===== config.mk =====
export PLATFORM = ihp-sg13g2
export DESIGN_NAME = if_stage
export DESIGN_NICKNAME = d
export VERILOG_FILES = /design/src/rtl/proc_pkg.sv /design/src/rtl/fetch_fifo.sv /design/src/rtl/if_stage.sv
export SDC_FILE = /design/constraint.sdc
export NUM_CORES = 1
export LEC_CHECK = 0
export BUFFER_PORTS_ARGS = -buffer_cell sg13g2_buf_1
export CAP_MARGIN = 20
export CORE_AREA = 22 22 163 166
export CTS_CLUSTER_DIAMETER = 150
export CTS_CLUSTER_SIZE = 8
export DETAILED_ROUTE_END_ITERATION = 6
export DIE_AREA = 0 0 185 188
export PLACE_DENSITY = 0.84
export SLEW_MARGIN = 0
export SYNTH_ARGS = -nofsm -noshare
export SYNTH_HDL_FRONTEND = slang
export SYNTH_HIERARCHICAL = 1
export SYNTH_SLANG_ARGS = --single-unit

===== constraint.sdc =====
create_clock -name clock -period 2.26 [get_ports clock]
set_input_delay 0.113 -clock clock [delete_from_list [all_inputs] [get_ports clock]]
set_output_delay 0.113 -clock clock [all_outputs]
set_load 0.05 [all_outputs]

===== src/rtl/proc_pkg.sv =====
// Shared definitions for the 16-bit processor front end: word width, NOP encoding,
// instruction field positions and the fetch FSM state type.
package proc_pkg;

  localparam int WORD_W = 16;
  localparam logic [WORD_W-1:0] NOP_WORD = 16'h0000;

  // Instruction word layout as decoded by ID
  localparam int OPC_HI   = 15;
  localparam int OPC_LO   = 12;
  localparam int RS_HI    = 11;
  localparam int RS_LO    = 9;
  localparam int RT_HI    = 8;
  localparam int RT_LO    = 6;
  localparam int RD_HI    = 5;
  localparam int RD_LO    = 3;
  localparam int FUNCT_HI = 2;
  localparam int FUNCT_LO = 0;
  localparam int IMM_HI   = 5;
  localparam int IMM_LO   = 0;

  typedef enum logic [1:0] {
    IDLE    = 2'd0,
    REQ     = 2'd1,
    DISCARD = 2'd2
  } fetch_state_e;

  typedef struct packed {
    logic [WORD_W-1:0] pc;
    logic [WORD_W-1:0] instr;
  } fetch_entry_t;

endpackage


===== src/rtl/fetch_fifo.sv =====
// Prefetch buffer holding {pc, instr} pairs; flush empties it and wins over push/pop.
module fetch_fifo
  import proc_pkg::*;
#(
  parameter int DEPTH = 2,
  parameter int DW    = 32
) (
  input  logic                       clk_i,
  input  logic                       rst_ni,
  input  logic                       push_i,
  input  logic [DW-1:0]              push_data_i,
  input  logic                       pop_i,
  input  logic                       flush_i,
  output logic [DW-1:0]              head_o,
  output logic [$clog2(DEPTH):0]     count_o,
  output logic                       full_o,
  output logic                       empty_o
);

  localparam int AW = $clog2(DEPTH);
  localparam int CW = AW + 1;

  logic [DW-1:0] mem_q [DEPTH];
  logic [AW-1:0] wr_ptr_q;
  logic [AW-1:0] rd_ptr_q;
  logic [CW-1:0] count_q;
  logic          push_ok;
  logic          pop_ok;

  assign full_o  = (count_q == CW'(DEPTH));
  assign empty_o = (count_q == '0);
  assign count_o = count_q;
  assign head_o  = mem_q[rd_ptr_q];

  assign push_ok = push_i && !full_o && !flush_i;
  assign pop_ok  = pop_i && !empty_o && !flush_i;

  // DEPTH is a power of two, so pointers wrap on natural overflow
  always_ff @(posedge clk_i or negedge rst_ni) begin
    if (!rst_ni) begin
      wr_ptr_q <= '0;
      rd_ptr_q <= '0;
      count_q  <= '0;
    end else if (flush_i) begin
      wr_ptr_q <= '0;
      rd_ptr_q <= '0;
      count_q  <= '0;
    end else begin
      if (push_ok) wr_ptr_q <= wr_ptr_q + AW'(1);
      if (pop_ok)  rd_ptr_q <= rd_ptr_q + AW'(1);
      count_q <= count_q + CW'(push_ok) - CW'(pop_ok);
    end
  end

  always_ff @(posedge clk_i) begin
    if (push_ok) mem_q[wr_ptr_q] <= push_data_i;
  end

endmodule


===== src/rtl/if_stage.sv =====
// Instruction fetch: PC, single-outstanding req/ack memory port, prefetch FIFO
// towards ID, with stall and branch redirect/flush.
module if_stage #(
  parameter logic [15:0] RESET_PC   = 16'h0000,
  parameter int          FIFO_DEPTH = 2,
  parameter logic [15:0] NOP_WORD   = proc_pkg::NOP_WORD
) (
  input  logic                  clock,
  input  logic                  reset_n,
  output logic                  imem_req,
  output logic [15:0]           imem_addr,
  input  logic                  imem_ack,
  input  logic [15:0]           imem_data,
  input  logic                  stall,
  input  logic                  branch_taken,
  input  logic [15:0]           branch_target,
  output logic [15:0]           instruction,
  output logic [15:0]           pc_out,
  output logic                  instr_valid,
  output proc_pkg::fetch_state_e fsm_state
);
  import proc_pkg::*;

  localparam int CW = $clog2(FIFO_DEPTH) + 1;

  // Handshake: imem_req=1 presents imem_addr and keeps it stable until a cycle with
  // imem_ack=1 completes the transfer; ack while req=0 carries no meaning.
  fetch_state_e    state_q, state_d;
  logic [15:0]     fetch_pc_q, fetch_pc_d;
  logic [15:0]     stale_addr_q, stale_addr_d;
  logic [15:0]     last_pc_q;

  logic            push;
  logic            pop;
  fetch_entry_t    push_entry;
  fetch_entry_t    head;
  logic [CW-1:0]   count;
  logic            full;
  logic            empty;
  logic [CW-1:0]   count_after_push;

  assign instr_valid      = !empty;
  assign pop              = instr_valid && !stall && !branch_taken;
  assign count_after_push = count + CW'(1) - CW'(pop);
  assign push_entry       = '{pc: fetch_pc_q, instr: imem_data};
  assign fsm_state        = state_q;

  assign instruction = empty ? NOP_WORD  : head.instr;
  assign pc_out      = empty ? last_pc_q : head.pc;

  always_comb begin
    state_d      = state_q;
    fetch_pc_d   = fetch_pc_q;
    stale_addr_d = stale_addr_q;
    push         = 1'b0;
    imem_req     = 1'b0;
    imem_addr    = fetch_pc_q;
    case (state_q)
      IDLE: begin
        if (branch_taken) fetch_pc_d = branch_target;
        else if (!full)   state_d    = REQ;
      end
      REQ: begin
        imem_req = 1'b1;
        if (branch_taken) begin
          fetch_pc_d = branch_target;
          // Without an ack the memory still owes us a word for the old address
          if (!imem_ack) begin
            stale_addr_d = fetch_pc_q;
            state_d      = DISCARD;
          end
        end else if (imem_ack) begin
          push       = 1'b1;
          fetch_pc_d = fetch_pc_q + 16'd1;
          state_d    = (count_after_push < CW'(FIFO_DEPTH)) ? REQ : IDLE;
        end
      end
      DISCARD: begin
        imem_req  = 1'b1;
        imem_addr = stale_addr_q;
        if (branch_taken) fetch_pc_d = branch_target;
        if (imem_ack)     state_d    = REQ;
      end
      default: state_d = IDLE;
    endcase
  end

  always_ff @(posedge clock or negedge reset_n) begin
    if (!reset_n) begin
      state_q      <= IDLE;
      fetch_pc_q   <= RESET_PC;
      stale_addr_q <= RESET_PC;
      last_pc_q    <= RESET_PC;
    end else begin
      state_q      <= state_d;
      fetch_pc_q   <= fetch_pc_d;
      stale_addr_q <= stale_addr_d;
      if (!empty) last_pc_q <= head.pc;
    end
  end

  fetch_fifo #(
    .DEPTH (FIFO_DEPTH),
    .DW    ($bits(fetch_entry_t))
  ) u_fifo (
    .clk_i       (clock),
    .rst_ni      (reset_n),
    .push_i      (push),
    .push_data_i (push_entry),
    .pop_i       (pop),
    .flush_i     (branch_taken),
    .head_o      (head),
    .count_o     (count),
    .full_o      (full),
    .empty_o     (empty)
  );

endmodule


Yosys cells after proc, flatten, opt, wreduce, memory -nomap -nowiden
Memories as Yosys holds them, arrays and structs flattened.
Cells that the tools add are included.
{"block": "word_totals", "regBits": 54, "ramBits": 64, "inputBits": 37, "out_inout_bits": 52, "elab_cells": 72, "memories": 1}
{"block": "op_classes", "add_sub_neg": 7, "order_cmp": 1, "eq_ne": 9, "n_mux": 26, "bitwise": 1, "n_reduce_logical": 20}
{"memory": "u_fifo.mem_q", "words": 2, "width": 32, "read_ports": 1, "rd_clocked_by_memory_dff": 0, "write_ports": 1, "line": "fetch_fifo.sv:23", "text": "logic [DW-1:0] mem_q [DEPTH];"}
{"cell": "$mux 16", "count": 6}
{"cell": "$pmux 16 s2", "count": 1}
{"cell": "$add 16x1->16 const B", "count": 1}
{"cell": "$mux 2", "count": 7}
{"cell": "$mux 1", "count": 11}
{"cell": "$logic_and 1x1->1", "count": 6}
{"cell": "$ne 2x2->1 const B", "count": 3}
{"cell": "$ne 3x3->1 const B", "count": 2}
{"cell": "$pmux 2 s3", "count": 1}
{"cell": "$reduce_and 3->1", "count": 2}
{"cell": "$reduce_bool 2->1", "count": 3}
{"cell": "$reduce_and 5->1", "count": 1}
{"cell": "$eq 2x2->1 const B", "count": 2}
{"cell": "$logic_not 1->1", "count": 4}
{"cell": "$logic_not 2->1", "count": 2}
{"cell": "$reduce_or 2->1", "count": 2}
{"cell": "$sub 2x1->2", "count": 2}
{"cell": "$add 1x1->1 const B", "count": 2}
{"cell": "$add 2x1->2", "count": 1}
{"cell": "$add 2x1->2 const B", "count": 1}
{"cell": "$eq 2x1->1 const B", "count": 1}
{"cell": "$lt 2x2->1 const B", "count": 1}
{"cell": "$ne 2x1->1 const B", "count": 1}
{"cell": "$not 1->1", "count": 1}

Logic depth before layout (Yosys ltp)
Gate-level depths: netlist of the first run.
{"block": "depth", "depth_word": 10, "ltp_mapped": 8, "depth_no_buf": 6}

Modules after synthesis
The synthesis of the first run kept the hierarchy.
{"module": "fetch_fifo", "instances": 1, "cells_each": 200, "area_each_um2": 5470.4, "seq_area_each_um2": 3331.2}
{"module": "if_stage", "instances": 1, "cells_each": 271, "area_each_um2": 4882.2, "seq_area_each_um2": 2449.4}

Worst setup path before layout of the first run
No wires, ideal clock.
{"block": "synth_path", "path_kind": "reg-to-reg", "start": "reg state_q[0], in the netlist fsm_state[0]", "end": "mem u_fifo.mem_q[0][16]", "setup_time_ns": 0.122, "arrival_time_ns": 1.744, "required_time_ns": 2.138, "slack_ns": 0.393, "stages_incl_launch_ff": 8, "path_buffers": 1, "synth_period_minus_slack_ns": 1.867, "cell_sequence": "dfrbpq_1 -> nor2b_1 -> nand2_1 -> nor2_1 -> inv_1 -> nor4_2 -> buf_8 -> mux2_1"}
{"block": "synth_between", "elab_chain_cells": 6}
{"element": "start: declaration", "line": "if_stage.sv:28", "text": "fetch_state_e state_q, state_d;"}
{"element": "start signal: assignment", "line": "if_stage.sv:95", "text": "state_q <= state_d;"}
{"element": "$eq 2x1->1", "line": "if_stage.sv:58", "text": "case (state_q)"}
{"element": "$mux 1", "line": "if_stage.sv:58"}
{"element": "net push", "line": "if_stage.sv:33", "text": "logic push;"}
{"element": "$logic_and 1x1->1 (2 in series)", "line": "fetch_fifo.sv:35", "text": "assign push_ok = push_i && !full_o && !flush_i;"}
{"element": "$mux 1", "line": "fetch_fifo.sv:56", "text": "if (push_ok) mem_q[wr_ptr_q] <= push_data_i;"}
{"element": "$mux 1 (implied by the code)", "line": "fetch_fifo.sv:56"}
{"element": "end: declaration", "line": "fetch_fifo.sv:23"}
The timed path passes the listed nets, and every way through them passes these cells.

Worst setup path in the final report of the first run
{"block": "layout_path", "start": "reg u_fifo.count_q[1], in the netlist u_fifo/count_o[1]", "end": "out pc_out[7]"}
{"block": "layout_between", "elab_chain_cells": 2}
{"element": "start: declaration", "line": "fetch_fifo.sv:26", "text": "logic [CW-1:0] count_q;"}
{"element": "start signal: assignment", "line": "fetch_fifo.sv:51", "text": "count_q <= count_q + CW'(push_ok) - CW'(pop_ok);"}
{"element": "$logic_not 2->1", "line": "fetch_fifo.sv:31", "text": "assign empty_o = (count_q == '0);"}
{"element": "net empty", "line": "if_stage.sv:39", "text": "logic empty;"}
{"element": "$mux 16"}
{"element": "end: declaration", "line": "if_stage.sv:18", "text": "output logic [15:0] pc_out,"}
The timed path passes the listed nets, and every way through them passes these cells.

==> results_tabular.tex, run 1 <==
\begin{tabular}{lr}
\hline
Metric & Value \\
\hline
\multicolumn{2}{l}{\textbf{Route}} \\
Post-route DRC & 0 \\
Via count & 4574 \\
Average wire per standard cell & 31.23 µm \\
Antenna-violating nets left & 0 \\
Number of iterations in the first detailed-routing pass & 4 \\
Drt first-iter violations & 312 \\
Per-cell via count in the routed design & 6.249 \\
Final routed wirelength across all metal layers & 22860 µm \\
\multicolumn{2}{l}{\textbf{Setup path}} \\
R2r startpoint & fsm\_state[1]\$\_DFFE\_PN0P\_ \\
Number of buffer and inverter stages on the critical path & 3 \\
Kind of cell with the highest combined delay on the critical path & buffers and inverters \\
Cells along the critical path & nor2\_1 > buf\_1 > buf\_1 > mux2\_1 > buf\_1 \\
Worst path arrival time & $\sim$1.7 ns \\
R2R depth & 7 \\
Slowest CP cell & sg13g2\_dfrbpq\_1 \\
Max FO, Critical Path & 8 \\
Class of the most critical setup path & flip-flop to output port \\
Critical Path Start Type & flip-flop \\
Top cell by count, worst path & sg13g2\_buf\_1 \\
Max incr delay on CP & $\sim$0.26 ns \\
Data required time at the worst endpoint & roughly 2.2 ns \\
Kind of capture point of the worst setup path & output port \\
Critical R2R Capture & u\_fifo/mem\_q[1][13]\$\_DFFE\_PP\_ \\
FF-to-FF setup slack & 0.41 ns \\
\multicolumn{2}{l}{\textbf{Clock network}} \\
Number of buffers added by the clock tree synthesis step & 49 \\
Postcts setup bufs & 0 \\
Clock transition at the registers of the reported paths & $\sim$0.030 ns \\
Post-cts resize count & 0 \\
Deepest clock path buffer count & 3 \\
Skew-Pair Late Insertion Delay & 0.37 ns \\
TritonCTS clock tree & done \\
Clk Tree Root Cell & sg13g2\_buf\_8 \\
Total clock sinks & 118 \\
CTS H-tree lvls & 5 \\
\multicolumn{2}{l}{\textbf{STA}} \\
Normalized max-slew margin & 80.55\% \\
Setup violation total in the final timing report & 0 \\
Highest achievable clock rate & around 540 MHz \\
Worst-margin pin slew & 0.4878 ns \\
Final cycle utilization of the critical path & 82.09\% \\
Number of max-fanout violations in the final report & 1 \\
Worst slack on hold paths & 0.01134 ns \\
RSZ-0062 raised after global routing & no \\
Clock period minus worst slack & approximately 1.9 ns \\
Final hold violation count & 0 \\
Final sum of negative setup slack & 0 ns \\
Worst clock skew on the final layout & 0.01549 ns \\
Max-slew violation total from the final report & 0 \\
\multicolumn{2}{l}{\textbf{Global routing}} \\
Global route total overflow & 0 \\
Initial antenna violation count & 0 \\
Wire length of the first global-routing pass & between 30000 and 40000 µm \\
Maximum number of pins on one net before global-route repair & 17 \\
GR Util All Layers & 8.470\% \\
Vias in the first global route & between 4000 and 5000 \\
\multicolumn{2}{l}{\textbf{Synth}} \\
Largest area contributor in the netlist & sg13g2\_dfrbpq\_1 \\
Post-synthesis cell count & 471 \\
Synth top area share & a little under three fifths \\
Summed instance area of the synthesized netlist & 10350 µm² \\
Sequential area share after synthesis & 55.84\% \\
Syn avg cell area & 21.98 µm² \\
Top-count cell post-synth & sg13g2\_mux2\_1 \\
Post-synth top flop & sg13g2\_dfrbpq\_1 \\
Number of synthesized register bits & $\sim$120 \\
Largest cells by area after synthesis & sg13g2\_dfrbpq\_1 (56\%), sg13g2\_mux2\_1 (23\%), sg13g2\_o21ai\_1 (2.2\%) \\
Yosys Warn Count & 4 \\
Number of unique standard cell types used by synthesis & 34 \\
Synth top cells by count & sg13g2\_mux2\_1 (133), sg13g2\_dfrbpq\_1 (118), sg13g2\_o21ai\_1 (25), sg13g2\_nand2\_1 (20), sg13g2\_nor2b\_1 (18) \\
\multicolumn{2}{l}{\textbf{Power}} \\
Net switching power figure & just under 3 mW \\
Power density normalized to cell area & 747.4 nW/µm² \\
Worst supply voltage drop on vdd & 17.81 mV \\
Leakage power of the design & 507.7 nW \\
Clk pwr share & 29.4\% \\
Portion of total power attributed to sequential cells & 44.5\% \\
Net switching fraction of the power & 28.51\% \\
Internal & 7.237 mW \\
Part of the total power dissipated in combinational logic & 26.1\% \\
Power consumption & 10.12 mW \\
\multicolumn{2}{l}{\textbf{Floorplanning}} \\
Initial core utilization & between 50\% and 60\% \\
I/O pin total & 89 \\
Area inside the core boundary & 19670 µm² \\
Number of rows created at floorplan & 37 \\
Die outline area & 34780 µm² \\
Die Ht & about 190 µm \\
Die Wd & 185 µm \\
TAP cells & 0 \\
\multicolumn{2}{l}{\textbf{Finish}} \\
Post-route cell area & 13550 µm² \\
\# nets final & 761 \\
Fraction of final layout cells sized beyond drive strength 1 & 8.880\% \\
Layout overhead on the synthesized area & 30.84\% \\
Number of standard cells in the layout, taps in and fillers out & 732 \\
N\_diodes & 0 \\
FILL cells & 800 \\
\multicolumn{2}{l}{\textbf{Placement}} \\
Placed standard-cell area & between 10000 and 15000 µm² \\
Quantity of I/O buffers inserted on ports & 88 \\
Dpl cells & about 650 \\
Global placer's final weighted congestion & 0.5244 \\
Total half-perimeter wirelength after legalization and detailed placement & 15360 µm \\
\multicolumn{2}{l}{\textbf{Status}} \\
Result of the run & finished, violations left \\
Violated checks & max-fanout violations \\
\multicolumn{2}{l}{\textbf{Min path}} \\
Terminating pin of the worst hold path & fetch\_pc\_q[5]\$\_DFFE\_PN0P\_ \\
Class of the tightest hold or removal check & primary input to flip-flop \\
Startpoint of the tightest hold check path & branch\_target[5] \\
Hold Crit Depth & 3 \\
\multicolumn{2}{l}{\textbf{Run}} \\
Max Cap Viol & 0 \\
\hline
\end{tabular}
-- sequential cells by signal, summed over array words and instances (netlist names) --
signal / cells
last_pc_q: 16
u_fifo/mem_q: 64
stale_addr_q: 16
fsm_state: 2
u_fifo/count_o: 2
u_fifo/rd_ptr_q: 1
u_fifo/wr_ptr_q: 1
fetch_pc_q: 16
-- logic make-up after synthesis --
logic type      count (synthesis)  synth area share, %
mux                           136                23.89
flops                         118                55.84
simple gates                  115                10.90
compound gates                 57                5.605
buf+inv                        42                3.418
xor+xnor                        2               0.2804
other cells                     1              0.07010
-- cells in the final DEF (no fill, tap or decap), types with 4 or more instances in the layout --
cell	count
sg13g2_buf_8	33
sg13g2_a21o_1	7
sg13g2_buf_1	137
sg13g2_o21ai_1	25
sg13g2_inv_1	23
sg13g2_and4_1	5
sg13g2_mux2_1	133
sg13g2_a21oi_1	12
sg13g2_nand4_1	9
sg13g2_a22oi_1	9
sg13g2_nor4_1	4
sg13g2_nand3_1	12
sg13g2_and3_1	4
sg13g2_nor2_1	12
sg13g2_dfrbpq_1	118
sg13g2_buf_16	16
sg13g2_and2_1	6
sg13g2_a221oi_1	4
sg13g2_nor2b_1	18
sg13g2_nand2_1	20
sg13g2_dlygate4sd3_1	24
sg13g2_tiehi	64
sg13g2_nand2b_1	4
sg13g2_nor3_1	10
-- worst reg2reg max path, stage delays in order, from the launching register on --
cell             delay (ns)
sg13g2_dfrbpq_1        0.22
sg13g2_nor2b_1         0.23
sg13g2_nand2_1         0.14
sg13g2_nor2_1          0.11
sg13g2_buf_1           0.18
sg13g2_nand4_1         0.38
sg13g2_buf_1           0.28
sg13g2_mux2_1          0.18
-- cell type report --
| type | instances | area (µm²) | share of cell area (%) |
|---|---|---|---|
| Sequential cell | 118 | 5781 | 42.67 |
| Clock inverter | 10 | 54.43 | 0.4018 |
| Timing Repair Buffer | 166 | 1442 | 10.65 |
| Clock buffer | 49 | 1504 | 11.10 |
| Tie cell | 64 | 464.5 | 3.429 |
| Multi-Input combinational cell | 310 | 4211 | 31.09 |
| Inverter | 15 | 88.91 | 0.6563 |
-- how the worst max path moves through the flow --
stage	from	to	depth (start not counted)
4_1_cts	fsm_state[1]$_DFFE_PN0P_	u_fifo/mem_q[1][20]$_DFFE_PP_	7
6_report	u_fifo/count_o[1]$_DFF_PN0_	pc_out[7]	5
2_1_floorplan	fsm_state[0]$_DFFE_PN0P_	u_fifo/mem_q[0][16]$_DFFE_PP_	7
5_1_grt	fsm_state[1]$_DFFE_PN0P_	u_fifo/mem_q[1][13]$_DFFE_PP_	7
3_5_place_dp	fsm_state[1]$_DFFE_PN0P_	u_fifo/mem_q[1][20]$_DFFE_PP_	7
3_3_place_gp	fsm_state[1]$_DFFE_PN0P_	u_fifo/mem_q[1][13]$_DFFE_PP_	7
-- routing by layer --
metal / wire length (µm) / track usage [%] / vias to the layer above
Metal3: 9512 / 12.84 / 176
Metal5: 15 / 0 / -
Metal2: 12250 / 21.78 / 2148
Metal1: - / - / 2246
Metal4: 1077 / 0.2032 / 4
-- per-stage QoR --
| stage | worst slack [ns] | util, % |
|---|---|---|
| finish | 0.4048 | 68.87 |
| floorplan | 0.3934 | - |
| CTS | 0.4132 | 68.79 |
| global route | 0.2032 | 68.87 |
| global placement | 0.5749 | 58.95 |
| detailed placement | 0.4478 | 58.95 |
-- power groups by stage --
stage	sequential [mW]	combinational, mW	clock, mW
2_1_floorplan	4.39	1.94	0
3_3_place_gp	4.46	2.52	0
3_5_place_dp	4.50	2.57	0
4_1_cts	4.49	2.63	2.95
5_1_grt	4.58	2.83	3.10
6_report	4.51	2.64	2.98
-- repair_timing --
item,4_1_cts,5_1_grt
endpoints found under the setup margin,0,0
endpoints found under the hold margin,39,1
hold buffers,23,1
(Power assumes the default switching activity.)
==> run 2, diff against run 1 <==
CORE_AREA = 22 22 165 168   (was 22 22 163 166)
DIE_AREA = 0 0 187 190   (was 0 0 185 188)
PLACE_DENSITY = 0.85   (was 0.84)
clock period = 1.6 ns   (was 2.26 ns; I/O delays follow)
==> results_tabular.tex, run 2 (synthesis results as in run 1) <==
\begin{tabular}{lr}
\hline
Metric & Value \\
\hline
\multicolumn{2}{l}{\textbf{Finish}} \\
Number of standard cells in the layout, taps in and fillers out & 750 (+2.5\%) \\
FILL cells & 890 (+11\%) \\
\# nets final & 779 (+2.4\%) \\
Fraction of final layout cells sized beyond drive strength 1 & 10.40\% (+1.5 points) \\
Number of flip-flops in the largest register & 64 (unchanged) \\
Commonest non-fill, non-tap cell in the layout & sg13g2\_buf\_1 \\
N\_diodes & 0 (unchanged) \\
Post-route cell area & 13790 µm² (+1.8\%) \\
Highest-count cells in the layout ignoring fill and taps & sg13g2\_buf\_1 (141), sg13g2\_mux2\_1 (133), sg13g2\_dfrbpq\_1 (117) \\
Layout overhead on the synthesized area & 33.21\% \\
Register name with the most flops & u\_fifo/mem\_q \\
\multicolumn{2}{l}{\textbf{STA}} \\
Final cycle utilization of the critical path & 94.53\% \\
Worst-margin pin slew & 0.2823 ns (-0.2055 ns) \\
RSZ-0062 raised after global routing & no \\
Worst clock skew on the final layout & 0.01223 ns (-0.003261 ns) \\
Final sum of negative setup slack & 0 ns (unchanged) \\
Number of max-fanout violations in the final report & 1 (unchanged) \\
Setup violation total in the final timing report & 0 (unchanged) \\
Normalized max-slew margin & 88.74\% (+8.2 points) \\
Post-route setup slack & 0.08745 ns (-0.3173 ns) \\
Final hold violation count & 0 (unchanged) \\
Clock period minus worst slack & $\sim$1.5 ns \\
Max-slew violation total from the final report & 0 (unchanged) \\
Highest achievable clock rate & 661.1 MHz \\
\multicolumn{2}{l}{\textbf{Setup path}} \\
Max FO, Critical Path & 7 (-1) \\
Kind of capture point of the worst setup path & output port \\
Data required time at the worst endpoint & 1.52 ns (-0.63 ns) \\
Kind of cell with the highest combined delay on the critical path & buffers and inverters \\
Class of the most critical setup path & flip-flop to output port \\
Number of buffer and inverter stages on the critical path & 4 (+1) \\
Top cell by count, worst path & sg13g2\_buf\_1 \\
Critical Path Start Type & flip-flop \\
Cells along the critical path & buf\_1 > nor2b\_2 > buf\_1 > buf\_1 > o21ai\_1 > buf\_1 \\
Worst path arrival time & 1.43 ns (-0.31 ns) \\
FF-to-FF setup slack & 0.17 ns (-0.24 ns) \\
Slowest CP cell & sg13g2\_dfrbpq\_2 \\
Max incr delay on CP & 0.20 ns (-0.06 ns) \\
\multicolumn{2}{l}{\textbf{Placement}} \\
Quantity of I/O buffers inserted on ports & 88 (unchanged) \\
Total half-perimeter wirelength after legalization and detailed placement & 15660 µm (+1.9\%) \\
Placed standard-cell area & 11710 µm² (+0.97\%) \\
Dpl cells & 660 (+1.7\%) \\
Global placer's final weighted congestion & 0.5088 (-3.0\%) \\
Setup Slack @ Placement & 0.1106 ns (-0.3372 ns) \\
\multicolumn{2}{l}{\textbf{Floorplanning}} \\
Number of rows created at floorplan & 38 (+2.7\%) \\
I/O pin total & 89 (unchanged) \\
Initial core utilization & 50.56\% (-2.1 points) \\
TAP cells & 0 (unchanged) \\
Die Wd & 187 µm (+1.1\%) \\
Die Ht & 190 µm (+1.1\%) \\
Area inside the core boundary & 20480 µm² (+4.1\%) \\
Die outline area & 35530 µm² (+2.2\%) \\
\multicolumn{2}{l}{\textbf{Clock network}} \\
Deepest clock path buffer count & 3 (unchanged) \\
Number of buffers added by the clock tree synthesis step & 49 (unchanged) \\
CTS H-tree lvls & 5 (unchanged) \\
Postcts setup bufs & 0 (unchanged) \\
Skew-Pair Late Insertion Delay & 0.36 ns (about the same) \\
Clk Tree Root Cell & sg13g2\_buf\_8 \\
Clock transition at the registers of the reported paths & 0.02 ns (about the same) \\
Total clock sinks & 118 (unchanged) \\
TritonCTS clock tree & done \\
\multicolumn{2}{l}{\textbf{Power}} \\
Power density normalized to cell area & 1032 nW/µm² (+38\%) \\
Leakage power of the design & 539.3 nW (+6.2\%) \\
Worst supply voltage drop on vdd & 19.70 mV (+11\%) \\
Power consumption & 14.23 mW (+41\%) \\
\multicolumn{2}{l}{\textbf{Run}} \\
Max Cap Viol & 0 (unchanged) \\
\multicolumn{2}{l}{\textbf{Global routing}} \\
Wire length of the first global-routing pass & 34060 µm (+1.5\%) \\
Maximum number of pins on one net before global-route repair & 17 (unchanged) \\
Global route total overflow & 0 (unchanged) \\
GR Util All Layers & 8.426\% (-0.045 points) \\
Vias in the first global route & 4781 (+1.4\%) \\
Initial antenna violation count & 0 (unchanged) \\
\multicolumn{2}{l}{\textbf{Route}} \\
Uppermost routed layer & Metal5 \\
Via count & 4634 (+1.3\%) \\
DR WL Metal3 & 8692 µm (-8.6\%) \\
Total routed wire length on the Metal2 layer & 12120 µm (-1.1\%) \\
Per-cell via count in the routed design & 6.179 (-1.1\%) \\
Metal4 routed wirelength & 1147 µm (+6.5\%) \\
Final routed wirelength across all metal layers & 21990 µm (-3.8\%) \\
Drt first-iter violations & 319 (+2.2\%) \\
Antenna-violating nets left & 0 (unchanged) \\
Average wire per standard cell & 29.32 µm (-6.1\%) \\
Post-route DRC & 0 (unchanged) \\
Number of iterations in the first detailed-routing pass & 5 (+1) \\
\multicolumn{2}{l}{\textbf{Min path}} \\
Class of the tightest hold or removal check & primary input to flip-flop \\
\multicolumn{2}{l}{\textbf{Status}} \\
Violated checks & max-fanout violations \\
Result of the run & finished, violations left \\
\hline
\end{tabular}
==> run 2: cell count changes in the layout (fill, tap and decap cells not counted), moves of 2 or more <==
cell	delta
sg13g2_buf_2	+7
sg13g2_dlygate4sd3_1	+7
sg13g2_buf_1	+4
sg13g2_buf_4	-2
sg13g2_buf_8	+2
sg13g2_nand2_1	-2
sg13g2_nand2_2	+2
sg13g2_nor2_1	-2
sg13g2_nor2_2	+2
==> run 2: area by class of cell <==
class	count	area (µm²)	area share, %
inverters	15	88.91	0.6446
clock inverters	10	54.43	0.3947
flip-flops and latches	118	5782	41.93
repair buffers	184	1667	12.09
tie cells	64	464.5	3.368
clock buffers	49	1504	10.91
multi-input cells	310	4229	30.67
==> run 2: timing repair <==
item,CTS,global route
hold buffers,31,0
resized for setup,3,5
pin swaps,0,0
gates cloned,0,0
setup endpoints to repair,16,42
endpoints found under the hold margin,47,0
==> run 2: power breakdown <==
group	switching, mW	internal [mW]
Clock	1.16	2.97
Sequential	0.604	5.76
Combinational	2.21	1.51
==> run 2: through the flow <==
stage | hold WS (ns) | util [%]
2_1_floorplan | 0.1327 | -
3_3_place_gp | 0.2824 | 57.18
3_5_place_dp | 0.2887 | 57.18
4_1_cts | 0.01607 | 67.30
5_1_grt | 0.03534 | 67.35
6_report | 0.03522 | 67.35
==> run 2: metal layers <==
| metal | up-vias | global-route usage [%] |
|---|---|---|
| Metal1 | 2295 | - |
| Metal2 | 2113 | 22.90 |
| Metal3 | 219 | 11.73 |
| Metal4 | 7 | 0.2764 |
| Metal5 | - | 0 |
==> run 2: final timing paths <==
check                                               from                       endpoint  cells after the start
setup / recovery                fsm_state[0]$_DFFE_PN0P_                   imem_addr[4]                      6
hold / removal                          branch_target[7]      fetch_pc_q[7]$_DFFE_PN0P_                      4
setup reg to reg                fsm_state[0]$_DFFE_PN0P_  u_fifo/mem_q[0][12]$_DFFE_PP_                      7
hold reg to reg            u_fifo/mem_q[0][30]$_DFFE_PP_  u_fifo/mem_q[0][30]$_DFFE_PP_                      1
max in group asynchronous                        reset_n    stale_addr_q[1]$_DFFE_PN0P_                      3
min in group asynchronous                        reset_n   stale_addr_q[11]$_DFFE_PN0P_                      1
==> run 2: worst min-delay path, stage by stage <==
cell	delay, ns
sg13g2_buf_1	0.06
sg13g2_a21oi_1	0.04
sg13g2_a21o_1	0.07
sg13g2_a22oi_1	0.09
